==> config.mk <==
export PLATFORM = ihp-sg13g2
export DESIGN_NAME = inta_sequencer
export DESIGN_NICKNAME = d
export VERILOG_FILES = /design/src/rtl/inta_sequencer.sv
export SDC_FILE = /design/constraint.sdc
export NUM_CORES = 1
export LEC_CHECK = 0
export ABC_AREA = 1
export ABC_CLOCK_PERIOD_IN_PS = 1900
export BUFFER_PORTS_ARGS = -buffer_cell sg13g2_buf_1
export CAP_MARGIN = 30
export CORE_MARGIN = 24
export CORE_UTILIZATION = 45
export CTS_BUF_LIST = sg13g2_buf_2
export CTS_CLUSTER_SIZE = 8
export DETAILED_ROUTE_END_ITERATION = 7
export GPL_ROUTABILITY_DRIVEN = 0
export PLACE_DENSITY = 0.71
export RECOVER_POWER = 100
export SYNTH_ARGS = -nofsm -noshare
export SYNTH_HDL_FRONTEND = slang
export SYNTH_SLANG_ARGS = --single-unit
==> constraint.sdc <==
create_clock -name clk -period 1.9 [get_ports clk]
set_clock_uncertainty 0.15 [all_clocks]
set_input_delay 0.285 -clock clk [delete_from_list [all_inputs] [get_ports clk]]
set_output_delay 0.285 -clock clk [all_outputs]
set_load 0.005 [all_outputs]
==> src/rtl/inta_sequencer.sv <==
// PIC8259 interrupt-acknowledge sequencer: raises INT, runs the two-pulse INTA
// handshake, maintains the In-Service Register and drives the vector byte.
module inta_sequencer (
  input  logic       clk,
  input  logic       rst_n,
  input  logic [7:0] IRR,
  input  logic [4:0] Vector_Base,
  input  logic       AEOI,
  input  logic       INTA_N,
  input  logic       EOI_cmd,
  input  logic       EOI_specific,
  input  logic [2:0] EOI_level,
  output logic       INT,
  output logic [7:0] D_OUT,
  output logic       D_OE,
  output logic [7:0] ISR,
  output logic [7:0] Clear_IRR
);

  localparam int unsigned NLVL = 8;
  localparam int unsigned LW   = 3;

  typedef enum logic [2:0] {
    S_IDLE  = 3'd0,
    S_REQ   = 3'd1,
    S_ACK1  = 3'd2,
    S_WAIT2 = 3'd3,
    S_ACK2  = 3'd4
  } state_e;

  state_e          state_q, state_d;
  logic            inta_prev_q;
  logic [LW-1:0]   lvl_q, lvl_d;
  logic            spur_q, spur_d;
  logic            int_q, int_d;
  logic [NLVL-1:0] dout_q, dout_d;
  logic            doe_q, doe_d;
  logic [NLVL-1:0] isr_q, isr_d;
  logic [NLVL-1:0] clr_q, clr_d;

  logic            fall, rise;
  logic [NLVL-1:0] elig;
  logic            any_elig;
  logic [LW-1:0]   win;
  logic            blk;
  logic [NLVL-1:0] set_vec, eoi_clr, aeoi_clr;

  assign fall = ~INTA_N & inta_prev_q;
  assign rise = INTA_N & ~inta_prev_q;

  // Fully-nested eligibility: a level is blocked by any in-service level at or above it.
  always_comb begin
    blk  = 1'b0;
    elig = '0;
    win  = '0;
    for (int i = 0; i < int'(NLVL); i++) begin
      blk     = blk | isr_q[i];
      elig[i] = IRR[i] & ~blk;
    end
    for (int i = int'(NLVL) - 1; i >= 0; i--) begin
      if (elig[i]) win = LW'(i);
    end
    any_elig = |elig;
  end

  always_comb begin
    state_d  = state_q;
    lvl_d    = lvl_q;
    spur_d   = spur_q;
    dout_d   = '0;
    set_vec  = '0;
    aeoi_clr = '0;
    eoi_clr  = '0;
    clr_d    = '0;

    case (state_q)
      S_IDLE: begin
        if (any_elig) state_d = S_REQ;
      end
      S_REQ: begin
        if (fall) begin
          state_d = S_ACK1;
          lvl_d   = any_elig ? win : LW'(7);
          spur_d  = ~any_elig;
          if (any_elig) begin
            set_vec = NLVL'(1) << win;
            clr_d   = NLVL'(1) << win;
          end
        end else if (!any_elig) begin
          state_d = S_IDLE;
        end
      end
      S_ACK1: begin
        if (rise) state_d = S_WAIT2;
      end
      S_WAIT2: begin
        if (fall) begin
          state_d = S_ACK2;
          dout_d  = {Vector_Base, lvl_q};
        end
      end
      S_ACK2: begin
        if (rise) begin
          state_d = S_IDLE;
          if (AEOI && !spur_q) aeoi_clr = NLVL'(1) << lvl_q;
        end else begin
          dout_d = dout_q;
        end
      end
      default: state_d = S_IDLE;
    endcase

    // EOI target is taken from the pre-edge ISR; a coincident set on the same bit wins.
    if (EOI_cmd) begin
      if (EOI_specific) begin
        eoi_clr = NLVL'(1) << EOI_level;
      end else begin
        for (int i = int'(NLVL) - 1; i >= 0; i--) begin
          if (isr_q[i]) eoi_clr = NLVL'(1) << i;
        end
      end
    end

    isr_d = (isr_q & ~(eoi_clr | aeoi_clr)) | set_vec;
    int_d = (state_d == S_REQ);
    doe_d = (state_d == S_ACK2);
  end

  always_ff @(posedge clk or negedge rst_n) begin
    if (!rst_n) begin
      state_q     <= S_IDLE;
      inta_prev_q <= 1'b1;
      lvl_q       <= '0;
      spur_q      <= 1'b0;
      int_q       <= 1'b0;
      dout_q      <= '0;
      doe_q       <= 1'b0;
      isr_q       <= '0;
      clr_q       <= '0;
    end else begin
      state_q     <= state_d;
      inta_prev_q <= INTA_N;
      lvl_q       <= lvl_d;
      spur_q      <= spur_d;
      int_q       <= int_d;
      dout_q      <= dout_d;
      doe_q       <= doe_d;
      isr_q       <= isr_d;
      clr_q       <= clr_d;
    end
  end

  assign INT       = int_q;
  assign D_OUT     = dout_q;
  assign D_OE      = doe_q;
  assign ISR       = isr_q;
  assign Clear_IRR = clr_q;

endmodule

Word-level counts from Yosys, hierarchy flattened:

Cells that the tools add are included.
W data, S select, Z words.

* register bits: 34
* output and inout bits: 26
* logic and storage cells: 91

* equal/unequal tests: 7
* shift operators: 3
* multiplexer cells: 35
* bitwise gates (word level): 32
* reductions and logical operators: 5

Operator list (count)
* $mux W8: 18
* $mux W3: 15
* $shl A1 B3 Y8 const A: 3
* $or A8 B8 Y8: 2
* $pmux W8 S2: 1
* $pmux W3 S5: 1
* $not A1 Y1: 11
* $and A1 B1 Y1: 10
* $and A8 B8 Y8: 1
* $not A8 Y8: 1
* $reduce_or A8 Y1: 1
* $or A1 B1 Y1: 7
* $eq A3 B1 Y1 const B: 2
* $eq A3 B2 Y1 const B: 2
* $eq A3 B3 Y1 const B: 2
* $logic_not A3 Y1: 1
* $ne A2 B2 Y1 const B: 1
* $reduce_and A2 Y1: 1
* $logic_and A1 B1 Y1: 1
* $logic_not A1 Y1: 1

Depth between registers and ports, before layout:

Gate-level depths: netlist (run 1).

* depth in word-level cells: 22
* mapped depth: 12
* depth with buffers taken out: 12

Worst setup path before layout (run 1):

Ideal clock, no wire load.

* path type: input to register
* start point: in INTA_N
* end point: reg isr_q[5], in the netlist ISR[5]
* setup time: 0.118 ns
* data arrival time: 1.030 ns
* path slack: 0.602 ns
* stages on the path: 9
* buffers on the path: 0
* path through: inv_2 -> nand3b_1 -> nor3_2 -> inv_2 -> nor2_1 -> nand2_2 -> nor2_2 -> nand3_1 -> nand2_1

* word-level cells in the longest chain between the ends: 7

Ends and longest elaborated chain
* start: declaration: RTL line 9 `input logic INTA_N,`
* $and A1 B1 Y1: RTL line 49 `assign rise = INTA_N & ~inta_prev_q;`
* $mux W8: RTL line 103 `if (rise) begin`
* $mux W8: RTL line 76 `case (state_q)`
* $or A8 B8 Y8: RTL line 124 `isr_d = (isr_q & ~(eoi_clr | aeoi_clr)) | set_vec;`
* $not A8 Y8: RTL line 124
* $and A8 B8 Y8: RTL line 124
* $or A8 B8 Y8 (*): RTL line 124
* net isr_d[5]: RTL line 38 `logic [NLVL-1:0] isr_q, isr_d;`
* end signal: assignment: RTL line 148 `isr_q <= isr_d;`
* end: declaration: RTL line 38

The timed path passes the listed nets; every way through them passes the cells marked *.
A chain may end at the register's enable or synchronous reset.

Worst setup path in the final report (run 1):

* start point: reg isr_q[0], in the netlist ISR[0]
* end point: reg isr_q[5], in the netlist ISR[5]

* word-level cells in the longest chain between the ends: 22

Ends and longest elaborated chain
* $or A1 B1 Y1 (7 in series): RTL line 57 `blk = blk | isr_q[i];`
* $not A1 Y1: RTL line 58 `elig[i] = IRR[i] & ~blk;`
* $and A1 B1 Y1: RTL line 58
* $mux W3 (8 in series): RTL line 61 `if (elig[i]) win = LW'(i);`
* $shl A1 B3 Y8: RTL line 86 `set_vec = NLVL'(1) << win;`
* $mux W8: RTL line 85 `if (any_elig) begin`
* $mux W8: RTL line 81 `if (fall) begin`
* $mux W8: RTL line 76
* $or A8 B8 Y8 (*): RTL line 124
* net isr_d[5]: RTL line 38

Marks and branches as above.

==> results of run 1 <==
## power by group through the flow
stage               sequential, mW  clock [mW]  combinational [mW]
floorplan                     1.18           0               0.397
global placement              1.19           0               0.547
detailed placement            1.20           0               0.547
CTS                           1.18       0.277               0.553
global route                  1.19       0.306               0.624
finish                        1.17       0.267               0.532
## metal layers
metal	share of wire [%]	GRT usage, %	up-vias	wire length [um]
Metal1	-	-	807	-
Metal2	57	13.2	616	3370
Metal3	42	7.79	18	2520
Metal4	0.84	0	0	50
Metal5	0	0	-	0
## logic make-up after synthesis
kind of cell           count (synthesis)
AO/OA/AOI/OAI                         39
buffers and inverters                 40
flip-flops                            33
AND/OR/NAND/NOR                       94
## path summary, 6_finish.rpt
| check | slack, ns | cells after the start | end | startpoint |
|---|---|---|---|---|
| worst max-delay path | 0.32 | 11 | ISR[5]$_DFF_PN0_ | ISR[0]$_DFF_PN0_ |
| worst min-delay path | 0.04 | 2 | inta_prev_q$_DFF_PN1_ | INTA_N |
| worst max register to register | 0.32 | 11 | ISR[5]$_DFF_PN0_ | ISR[0]$_DFF_PN0_ |
| worst min register to register | 0.15 | 2 | D_OUT[5]$_DFFE_PN0P_ | D_OUT[5]$_DFFE_PN0P_ |
| max in group asynchronous | 1.11 | 2 | inta_prev_q$_DFF_PN1_ | rst_n |
| min in group asynchronous | 0.20 | 1 | D_OUT[4]$_DFFE_PN0P_ | rst_n |
## registers in the layout (all words and copies together), names as in the netlist, 2 cells and up
signal	cells
state_q	2
Clear_IRR	8
ISR	8
lvl_q	3
D_OUT	8
## synth_stat cells
cell       n
inv_2      3
nand4_1    1
and2_1     2
nand3_1    9
o21ai_1   20
a21oi_2    1
nor2_1    17
nand2_1   38
nor2b_1    3
inv_1     37
nand2_2    7
a21oi_1   12
nor2b_2    1
nor2_2     4
nand3b_1   1
nor3_1     4
a221oi_1   1
nand2b_1   4
a22oi_1    2
or2_1      1
dfrbpq_1  33
a21o_1     3
nor3_2     2
## stage by stage
stage	util (%)	cells
after floorplan	-	206
after global placement	52.4	258
after detailed placement	52.4	258
after CTS	54.2	274
after global routing	53.9	274
final	53.9	274
## area by class of cell
cell class / instances / area, um2 / area share (%)
multi-input combinational: 133 / 1160 / 33.2
clock inverter: 7 / 38.1 / 1.09
sequential: 33 / 1620 / 46.3
timing repair buffer: 52 / 377 / 10.8
clock buffer: 9 / 81.6 / 2.34
inverter: 40 / 218 / 6.24
==> results by group, run 1 <==
Routing
  • ANT nets after route: 0
  • DRC: 0
  • WL/cell: 21.7 um
  • 1st-iter DRT viols: 64
  • DR pass1 iterations: 4
  • Vias: 1,441
  • Final WL: between 5 and 6 mm
  • Routed vias/inst: 5.26

Worst setup path
  • Crit path buf inv count: 1
  • CP Class: flop to flop
  • CP arrival: ~1.6 ns
  • Startpoint type of the worst setup path: flop
  • CP cell instances: nor2_2, nand2_2, nor2b_1, nand2_2, nor2_2, inv_1, nand2_1, nand2_1, nor2_2, nand3_1, nand2_1
  • Crit-path slowest cell: nor2b_1
  • Worst EP required: between 1.5 and 2 ns
  • Top delay family on crit path: simple AND/OR/NAND/NOR gates
  • CP peak stage delay: around 0.24 ns
  • Crit path capture type: flop
  • Crit path max fanout: 7

Power
  • IR drop worst, VDD: between 7 and 8 mV
  • Clk pwr share: ~14%
  • Sw Share: 28.4%
  • Net switching power: about 560 uW
  • P per Cell Area: 565 nW/um2
  • P_leak: between 150 and 200 nW
  • Total Power: ~2 mW
  • Comb pwr share: 26.9%
  • Internal power: about 1.4 mW
  • Reg power frac: 59.5%

Status
  • Status: finished, final reports clean

STA
  • Final setup margin: 0.315 ns
  • Final setup fails: 0
  • RSZ-0062 raised after global routing: no
  • Slew HR: 88.8%
  • Worst Max-Slew Pin Slew: 0.281 ns
  • Final cycle utilization of the critical path: 83.4%
  • Hold Slack: between 0.03 and 0.04 ns
  • Final Hold Vio Count: 0
  • Final Max Slew Viols: 0
  • FMAX: 0.631 GHz
  • Max-fanout violation count: 0
  • Setup TNS: 0 ns
  • Minimum clock period: 1.58 ns

Floorplan
  • Initial core utilization: 46.6%
  • # Taps: 0
  • Core Box Area: 6480 um2
  • Top Ports: 48
  • Rows: 21
  • Die X: approximately 130 um
  • Die Y: between 100 and 150 um
  • Die area: 16,900 um2

Synth
  • Syn_area_per_cell: 14.6 um2
  • XOR/XNOR Fraction of Synth Area: 0%
  • Compound-gate portion of the synthesized area: 12.6%
  • FF+latch count, synth: 33
  • Mapped cell area: 3020 um2
  • Largest family of logic cells by synthesized area: simple AND/OR/NAND/NOR gates
  • Post-synth top area cell: dfrbpq_1
  • Yosys top cell area share: between 50% and 60%
  • Register area share after synthesis: 53.6%
  • Mux share of post-synthesis cell area: 0%
  • Area share of and/or/nand/nor cells after synthesis: 26.4%
  • Top post-synthesis cells by area: dfrbpq_1 (54%), nand2_1 (9.1%), inv_1 (6.7%)
  • Synth warn: 1
  • Post-synthesis cell count: 206
  • Synth unique cells: 23
  • Synthesized netlist net count: ~230

Placed design
  • Placed Area: 3390 um2
  • Detailed placer's ending HPWL: 4.94 mm
  • Port Buffer Count: 47
  • Worst slack at placement: between 0.3 and 0.4 ns

GRT
  • Largest net degree at the start of global routing: 9
  • Vias in the first global route: 1,528
  • Total gr overflow: 0
  • Antenna violations before repair: 0
  • First-pass GRT wire length: between 9 and 10 mm
  • GRT Resource Usage Total: 5.08%

Cells and area
  • Share of layout cells above drive strength 1: 7.30%
  • Final Cell Area: 3490 um2
  • Most frequent cells in the layout: buf_1 (52), inv_1 (47), nand2_1 (39)
  • Most common cell after layout, fill and taps aside: buf_1
  • Layout fillers: 395
  • ANT cells: 0
  • Layout area overhead: 15.7%
  • Nets: 291

Clock tree
  • Root Driver: buf_2
  • Post-cts resize count: 0
  • Clk slew on worst S/H paths: 0.06 ns
  • Clk sink count: 33
  • Clock Latency Late Sink: 0.25 ns
  • TritonCTS buffer count: 9
  • CTS tree: built
  • H-tree levels: 3
  • Clock buffer depth: 2
  • Post-CTS Setup Inserts: 0
  • CTS Hold Bufs: 0

Hold path
  • Path type of the worst min-delay path: input port to flop

Job
  • Max Cap Violations: 0
Power figures use the tool's default switching activity.
==> run 2: changes to the inputs <==
--- a/config.mk
+++ b/config.mk
@@ -6,7 +6,7 @@
 export NUM_CORES = 1
 export LEC_CHECK = 0
 export ABC_AREA = 1
-export ABC_CLOCK_PERIOD_IN_PS = 1900
+export ABC_CLOCK_PERIOD_IN_PS = 1500
 export BUFFER_PORTS_ARGS = -buffer_cell sg13g2_buf_1
 export CAP_MARGIN = 30
 export CORE_MARGIN = 24
==> constraint.sdc (replaced) <==
create_clock -name clk -period 1.5 [get_ports clk]
set_clock_uncertainty 0.15 [all_clocks]
set_input_delay 0.225 -clock clk [delete_from_list [all_inputs] [get_ports clk]]
set_output_delay 0.225 -clock clk [all_outputs]
set_load 0.005 [all_outputs]
==> run 2 against run 1 <==
- routed wire length is 4.0% higher
- total power is 33% higher
- die area stayed put
- sequential share of layout area is 2.8 points lower
- sequential power is 27% higher
- combinational power is 50% higher
- non-clock buffer count is 19 higher
- register-to-register slack worse by 0.24 ns
- critical path depth is 1 lower
- via count is 4.4% higher
==> results by group, run 2 (synthesis gave the netlist of run 1 again) <==
Power
  • P per Cell Area: 707 nW/um2
  • Sw Share: 29.2%
  • Internal power: 1.86 mW
  • Comb pwr share: 30.4%
  • IR drop worst, VDD: between 5 and 6 mV
  • Total Power: roughly 2.6 mW
  • Clk pwr share: 12.8%
  • Net switching power: 769 uW
  • P_leak: 186 nW
  • Reg power frac: 56.8%

STA
  • Final cycle utilization of the critical path: 97.8%
  • Minimum clock period: 1.47 ns
  • Final Hold Vio Count: 0
  • Setup TNS: 0 ns
  • FMAX: 0.682 GHz
  • Max-fanout violation count: 0
  • Worst Max-Slew Pin Slew: between 0.2 and 0.3 ns
  • Slew HR: 88.2%
  • Hold Slack: 0.0953 ns
  • Final setup fails: 0
  • RSZ-0062 raised after global routing: yes
  • Final Max Slew Viols: 0

Placed design
  • Detailed placer's ending HPWL: 4.95 mm
  • Placed Cells: 260
  • Port Buffer Count: 47

Worst setup path
  • R2R Path End: ISR[3]$_DFF_PN0_
  • CP arrival: 1.44 ns
  • Crit path max fanout: 4
  • Worst EP required: 1.48 ns
  • Crit path capture type: flop
  • Reg2reg path depth: 11
  • Startpoint type of the worst setup path: input port
  • Worst r2r src: ISR[0]$_DFF_PN0_
  • R2R Setup Slk: approximately 0.08 ns
  • CP Class: input port to flop

Floorplan
  • # Taps: 0
  • Top Ports: 48
  • Rows: 21
  • Die area: 16,900 um2
  • Initial core utilization: 46.6%
  • Core Box Area: 6480 um2
  • Die X: 130 um
  • Die Y: 130 um

Hold path
  • Path type of the worst min-delay path: input port to flop
  • Min-Delay Path Depth: 3
  • Hold Path End: Clear_IRR[0]$_DFF_PN0_
  • Hold path start: IRR[0]

Routing
  • Metal3 wire length: 2.50 mm
  • Vias: 1,505
  • Routed vias/inst: 5.14
  • DRC: 0
  • DR pass1 iterations: 4
  • DR WL Metal4: 96 um
  • Metal2 WL: 3.58 mm
  • 1st-iter DRT viols: 93
  • WL/cell: approximately 21 um
  • ANT nets after route: 0
  • Final WL: 6.18 mm

Clock tree
  • Clk slew on worst S/H paths: roughly 0.060 ns
  • Clk sink count: 33
  • Clock buffer depth: 2
  • CTS tree: built
  • Clock Latency Late Sink: 0.24 ns
  • TritonCTS buffer count: 9
  • H-tree levels: 3
  • Root Driver: buf_2

GRT
  • Largest net degree at the start of global routing: 9
  • First-pass GRT wire length: 9.29 mm
  • Vias in the first global route: roughly 1,500
  • Antenna violations before repair: 0
  • Total gr overflow: 0
  • GRT Resource Usage Total: 4.96%

Status
  • Status: finished, final reports clean

Cells and area
  • Most common cell after layout, fill and taps aside: buf_1
  • Most frequent cells in the layout: buf_1 (65), inv_1 (45), nand2_1 (36)
  • Util after Layout: 57.4%
  • ANT cells: 0
  • Layout area overhead: 23.3%
  • Fin cells: 293
  • Share of layout cells above drive strength 1: 10.6%
  • Nets: 310

Job
  • Max Cap Violations: 0
[run 2: final cells by class]
| class | instances | area, um2 |
|---|---|---|
| Inverter | 40 | 221 |
| Clock buffer | 9 | 81.6 |
| Sequential cell | 33 | 1620 |
| Fill cell | 378 | 2760 |
| Multi-Input combinational cell | 133 | 1190 |
| Timing Repair Buffer | 71 | 570 |
| Clock inverter | 7 | 38.1 |
[run 2: what timing repair did]
action,in CTS,in global routing
endpoints found under the setup margin,0,18
hold buffers,5,1
resized for setup,0,5
setup buffers,0,11
endpoints found under the hold margin,5,1
[run 2: power groups by stage]
stage | Combinational [mW] | Sequential (mW) | Clock, mW
3_3_place_gp | 0.703 | 1.51 | 0
2_1_floorplan | 0.502 | 1.50 | 0
6_report | 0.800 | 1.49 | 0.337
3_5_place_dp | 0.700 | 1.51 | 0
4_1_cts | 0.714 | 1.49 | 0.345
5_1_grt | 0.906 | 1.51 | 0.377
[run 2: stage by stage]
step                setup slack (ns)  area [um2]
floorplan                      0.253        3020
global placement              0.0126        3410
detailed placement            0.0317        3410
CTS                           0.0153        3610
global route                 -0.0240        3720
finish                        0.0334        3720
[run 2: worst max-delay path by stage]
stage	to	depth (start not counted)	start
after floorplan	ISR[5]$_DFF_PN0_	11	ISR[0]$_DFF_PN0_
after global placement	ISR[3]$_DFF_PN0_	11	ISR[0]$_DFF_PN0_
after detailed placement	ISR[3]$_DFF_PN0_	11	ISR[0]$_DFF_PN0_
after CTS	ISR[3]$_DFF_PN0_	11	ISR[0]$_DFF_PN0_
after global routing	ISR[5]$_DFF_PN0_	11	ISR[0]$_DFF_PN0_
final	ISR[7]$_DFF_PN0_	10	INTA_N
[run 2: routing by layer]
layer,GRT usage (%),part of all wire (%),vias up
Metal1,-,-,843
Metal2,13.0,58,639
Metal3,7.44,40,23
Metal4,0,1.6,0
Metal5,0,0,-
[run 2: worst max-delay path, stage by stage]
cell	delay [ns]
dlygate4sd3_1	0.36
buf_1	0.08
inv_1	0.04
nand3b_1	0.12
nor3_2	0.16
inv_2	0.06
nor2_2	0.08
nand2_2	0.10
nor3_2	0.13
nand2b_1	0.10
==> run 3: changes to the inputs <==
--- a/config.mk
+++ b/config.mk
@@ -5,7 +5,6 @@
 export SDC_FILE = /design/constraint.sdc
 export NUM_CORES = 1
 export LEC_CHECK = 0
-export ABC_AREA = 1
 export ABC_CLOCK_PERIOD_IN_PS = 1500
 export BUFFER_PORTS_ARGS = -buffer_cell sg13g2_buf_1
 export CAP_MARGIN = 30
@@ -15,7 +14,7 @@
 export CTS_CLUSTER_SIZE = 8
 export DETAILED_ROUTE_END_ITERATION = 7
 export GPL_ROUTABILITY_DRIVEN = 0
-export PLACE_DENSITY = 0.71
+export PLACE_DENSITY = 0.69
 export RECOVER_POWER = 100
 export SYNTH_ARGS = -nofsm -noshare
 export SYNTH_HDL_FRONTEND = slang
==> run 3 against run 2 <==
- count of clock-buffer cells in the layout unchanged
- fmax up 0.16%
- via count grew 17%
- critical path type is now flop to flop
- largest cell class unchanged
==> results by group, run 3 <==
Status
  • Status: finished, final reports clean

Placed design
  • Placed Area: between 3000 and 4000 um2
  • Placed Cells: 267
  • Worst slack at placement: 0.0444 ns
  • Port Buffer Count: 47
  • Detailed placer's ending HPWL: 5.93 mm

STA
  • Worst Max-Slew Pin Slew: ~0.24 ns
  • Final Hold Vio Count: 0
  • Minimum clock period: roughly 1.5 ns
  • Final setup margin: 0.0357 ns
  • Final Max Slew Viols: 0
  • Final cycle utilization of the critical path: a little over nine tenths
  • FMAX: 0.683 GHz
  • Max-fanout violation count: 0
  • Slew HR: around nine tenths
  • RSZ-0062 raised after global routing: yes
  • Final setup fails: 0

Cells and area
  • Layout fillers: 398
  • Most frequent cells in the layout: buf_1 (75), dfrbpq_1 (33), nor2_1 (18), o21ai_1 (18)
  • Util after Layout: 58.6%
  • Fin cells: 292
  • Multi-input gate area: approximately 1600 um2
  • Share of layout cells above drive strength 1: 6.51%
  • ANT cells: 0
  • Final Cell Area: 3980 um2
  • Layout area overhead: 20.6%
  • Nets: 309
  • Most common cell after layout, fill and taps aside: buf_1
  • Reg area: 1620 um2

Synth
  • Mapped cell area: 3300 um2
  • Post-synthesis cell count: 203
  • Yosys top cell area share: about half
  • Register area share after synthesis: approximately 50%
  • Synthesized netlist net count: 225
  • Synth unique cells: 26
  • Post-synth top area cell: dfrbpq_1
  • Synth warn: 1
  • Synth Flop Type: dfrbpq_1
  • Top post-synthesis cells by area: dfrbpq_1 (49%), mux2_1 (5.0%), o21ai_1 (5.0%)
  • FF+latch count, synth: 33
  • Post-synth top cells: dfrbpq_1 (33), nor2_1 (18), o21ai_1 (18), and2_1 (17), nor3_1 (12)
  • Count leader, synth: dfrbpq_1
  • Syn_area_per_cell: 16.2 um2

Worst setup path
  • CP Depth: 7
  • R2R Path End: ISR[7]$_DFF_PN0_
  • Worst EP required: 1.46 ns
  • CP Class: flop to flop
  • Crit path capture type: flop
  • Top delay family on crit path: simple AND/OR/NAND/NOR gates
  • R2R Setup Slk: 0.04 ns
  • CP cell instances: or4_1, or2_2, o21ai_1, buf_1, nand4_1, buf_2, o21ai_1
  • Crit path max fanout: 4
  • CP peak stage delay: ~0.26 ns
  • Crit path buf inv count: 2
  • Reg2reg path depth: 7
  • Startpoint type of the worst setup path: flop
  • Crit-path slowest cell: or4_1
  • Worst r2r src: ISR[2]$_DFF_PN0_
  • CP arrival: roughly 1.4 ns
  • CP most frequent cell: o21ai_1

Floorplan
  • Rows: 21
  • Die X: 134 um
  • Core Box Area: just under 7000 um2
  • Die area: 17,900 um2
  • # Taps: 0
  • Top Ports: 48
  • Initial core utilization: 48.6%
  • Die Y: 134 um

Job
  • Max Cap Violations: 0

Clock tree
  • Clk sink count: 33
  • Clk slew on worst S/H paths: 0.06 ns
  • TritonCTS buffer count: 9
  • Clock buffer depth: 2
  • H-tree levels: 3
  • Clock Latency Late Sink: 0.24 ns
  • CTS tree: built
  • Root Driver: buf_2

Routing
  • Routed vias/inst: 6.02
  • WL/cell: 25.3 um
  • Final WL: 7.38 mm
  • Vias: 1,758
  • 1st-iter DRT viols: ~130
  • DRC: 0
  • DR pass1 iterations: 4
  • ANT nets after route: 0

Power
  • Total Power: 2.61 mW
  • P_leak: 187 nW
  • IR drop worst, VDD: 3.37 mV
  • P per Cell Area: 656 nW/um2

Hold path
  • Path type of the worst min-delay path: input port to flop
  • Hold path start: IRR[0]
  • Hold Path End: Clear_IRR[0]$_DFF_PN0_
  • Min-Delay Path Depth: 2

GRT
  • Largest net degree at the start of global routing: 9
  • First-pass GRT wire length: between 10 and 15 mm
  • Vias in the first global route: roughly 1,800
  • Total gr overflow: 0
  • GRT Resource Usage Total: 5.88%
  • Antenna violations before repair: 0
==> run 3: changes by cell type in the layout (fill, tap and decap cells not counted), sizes merged, moves of 8 or more <==
cell / before / now
a221oi: 1 / 9
and2: 2 / 17
buf: 74 / 88
inv: 47 / 17
mux2: 0 / 9
nand2: 45 / 10
==> run 3: worst register-to-register path: cells and delay by family (launching register included) <==
kind	cells	stage delay [ns]
buf+inv	2	0.23
simple gates	3	0.53
compound gates	2	0.25
flops	1	0.19
==> run 3: metal layers <==
metal | track usage (%) | routed length (um)
Metal5 | 0 | 1
Metal2 | 13.8 | 3700
Metal4 | 0 | 113
Metal3 | 10.1 | 3570
==> run 3: cells by family (layout without fill, tap and decap cells) <==
logic type | after synthesis | after routing | share of synthesized area, %
flip-flops | 33 | 33 | 49.0
multiplexers | 9 | 9 | 4.95
XOR/XNOR | 1 | 1 | 0.440
AND/OR/NAND/NOR | 97 | 97 | 26.8
AO/OA/AOI/OAI | 46 | 46 | 15.3
buffers and inverters | 17 | 106 | 3.47
==> run 3: report_power, final <==
group / internal (mW) / total, mW / switching, mW
Clock: 0.132 / 0.336 / 0.204
Combinational: 0.354 / 0.800 / 0.446
Sequential: 1.39 / 1.48 / 0.0850
Total: 1.88 / 2.61 / 0.735
==> run 3: what timing repair did <==
| action | 4_1_cts | 5_1_grt |
|---|---|---|
| gates resized for setup | 0 | 5 |
| hold buffers | 1 | 0 |
| setup buffers | 0 | 8 |
| setup endpoints to repair | 0 | 17 |
| hold endpoints to repair | 1 | 0 |
==> run 3: final cells by class <==
class	instances	share of cell area (%)
clock inverter	7	0.958
timing repair buffer	80	15.0
clock buffer	9	2.05
sequential	33	40.6
multi-input combinational	153	40.0
inverter	10	1.37
==> run 3: how the worst max path moves through the flow <==
stage	to	slack, ns	start
final	ISR[7]$_DFF_PN0_	0.04	ISR[2]$_DFF_PN0_
after global routing	ISR[7]$_DFF_PN0_	-0.04	ISR[1]$_DFF_PN0_
after CTS	ISR[7]$_DFF_PN0_	0.02	ISR[0]$_DFF_PN0_
after detailed placement	ISR[7]$_DFF_PN0_	0.04	ISR[0]$_DFF_PN0_
after global placement	ISR[7]$_DFF_PN0_	0.07	ISR[1]$_DFF_PN0_
after floorplan	ISR[5]$_DFF_PN0_	0.05	ISR[0]$_DFF_PN0_
==> run 3: per-stage QoR <==
step | setup TNS [ns] | hold slack [ns]
4_1_cts | 0 | 0.0408
3_5_place_dp | 0 | 0.162
3_3_place_gp | 0 | 0.161
5_1_grt | -0.319 | 0.0269
6_report | 0 | 0.0526
2_1_floorplan | 0 | 0.142
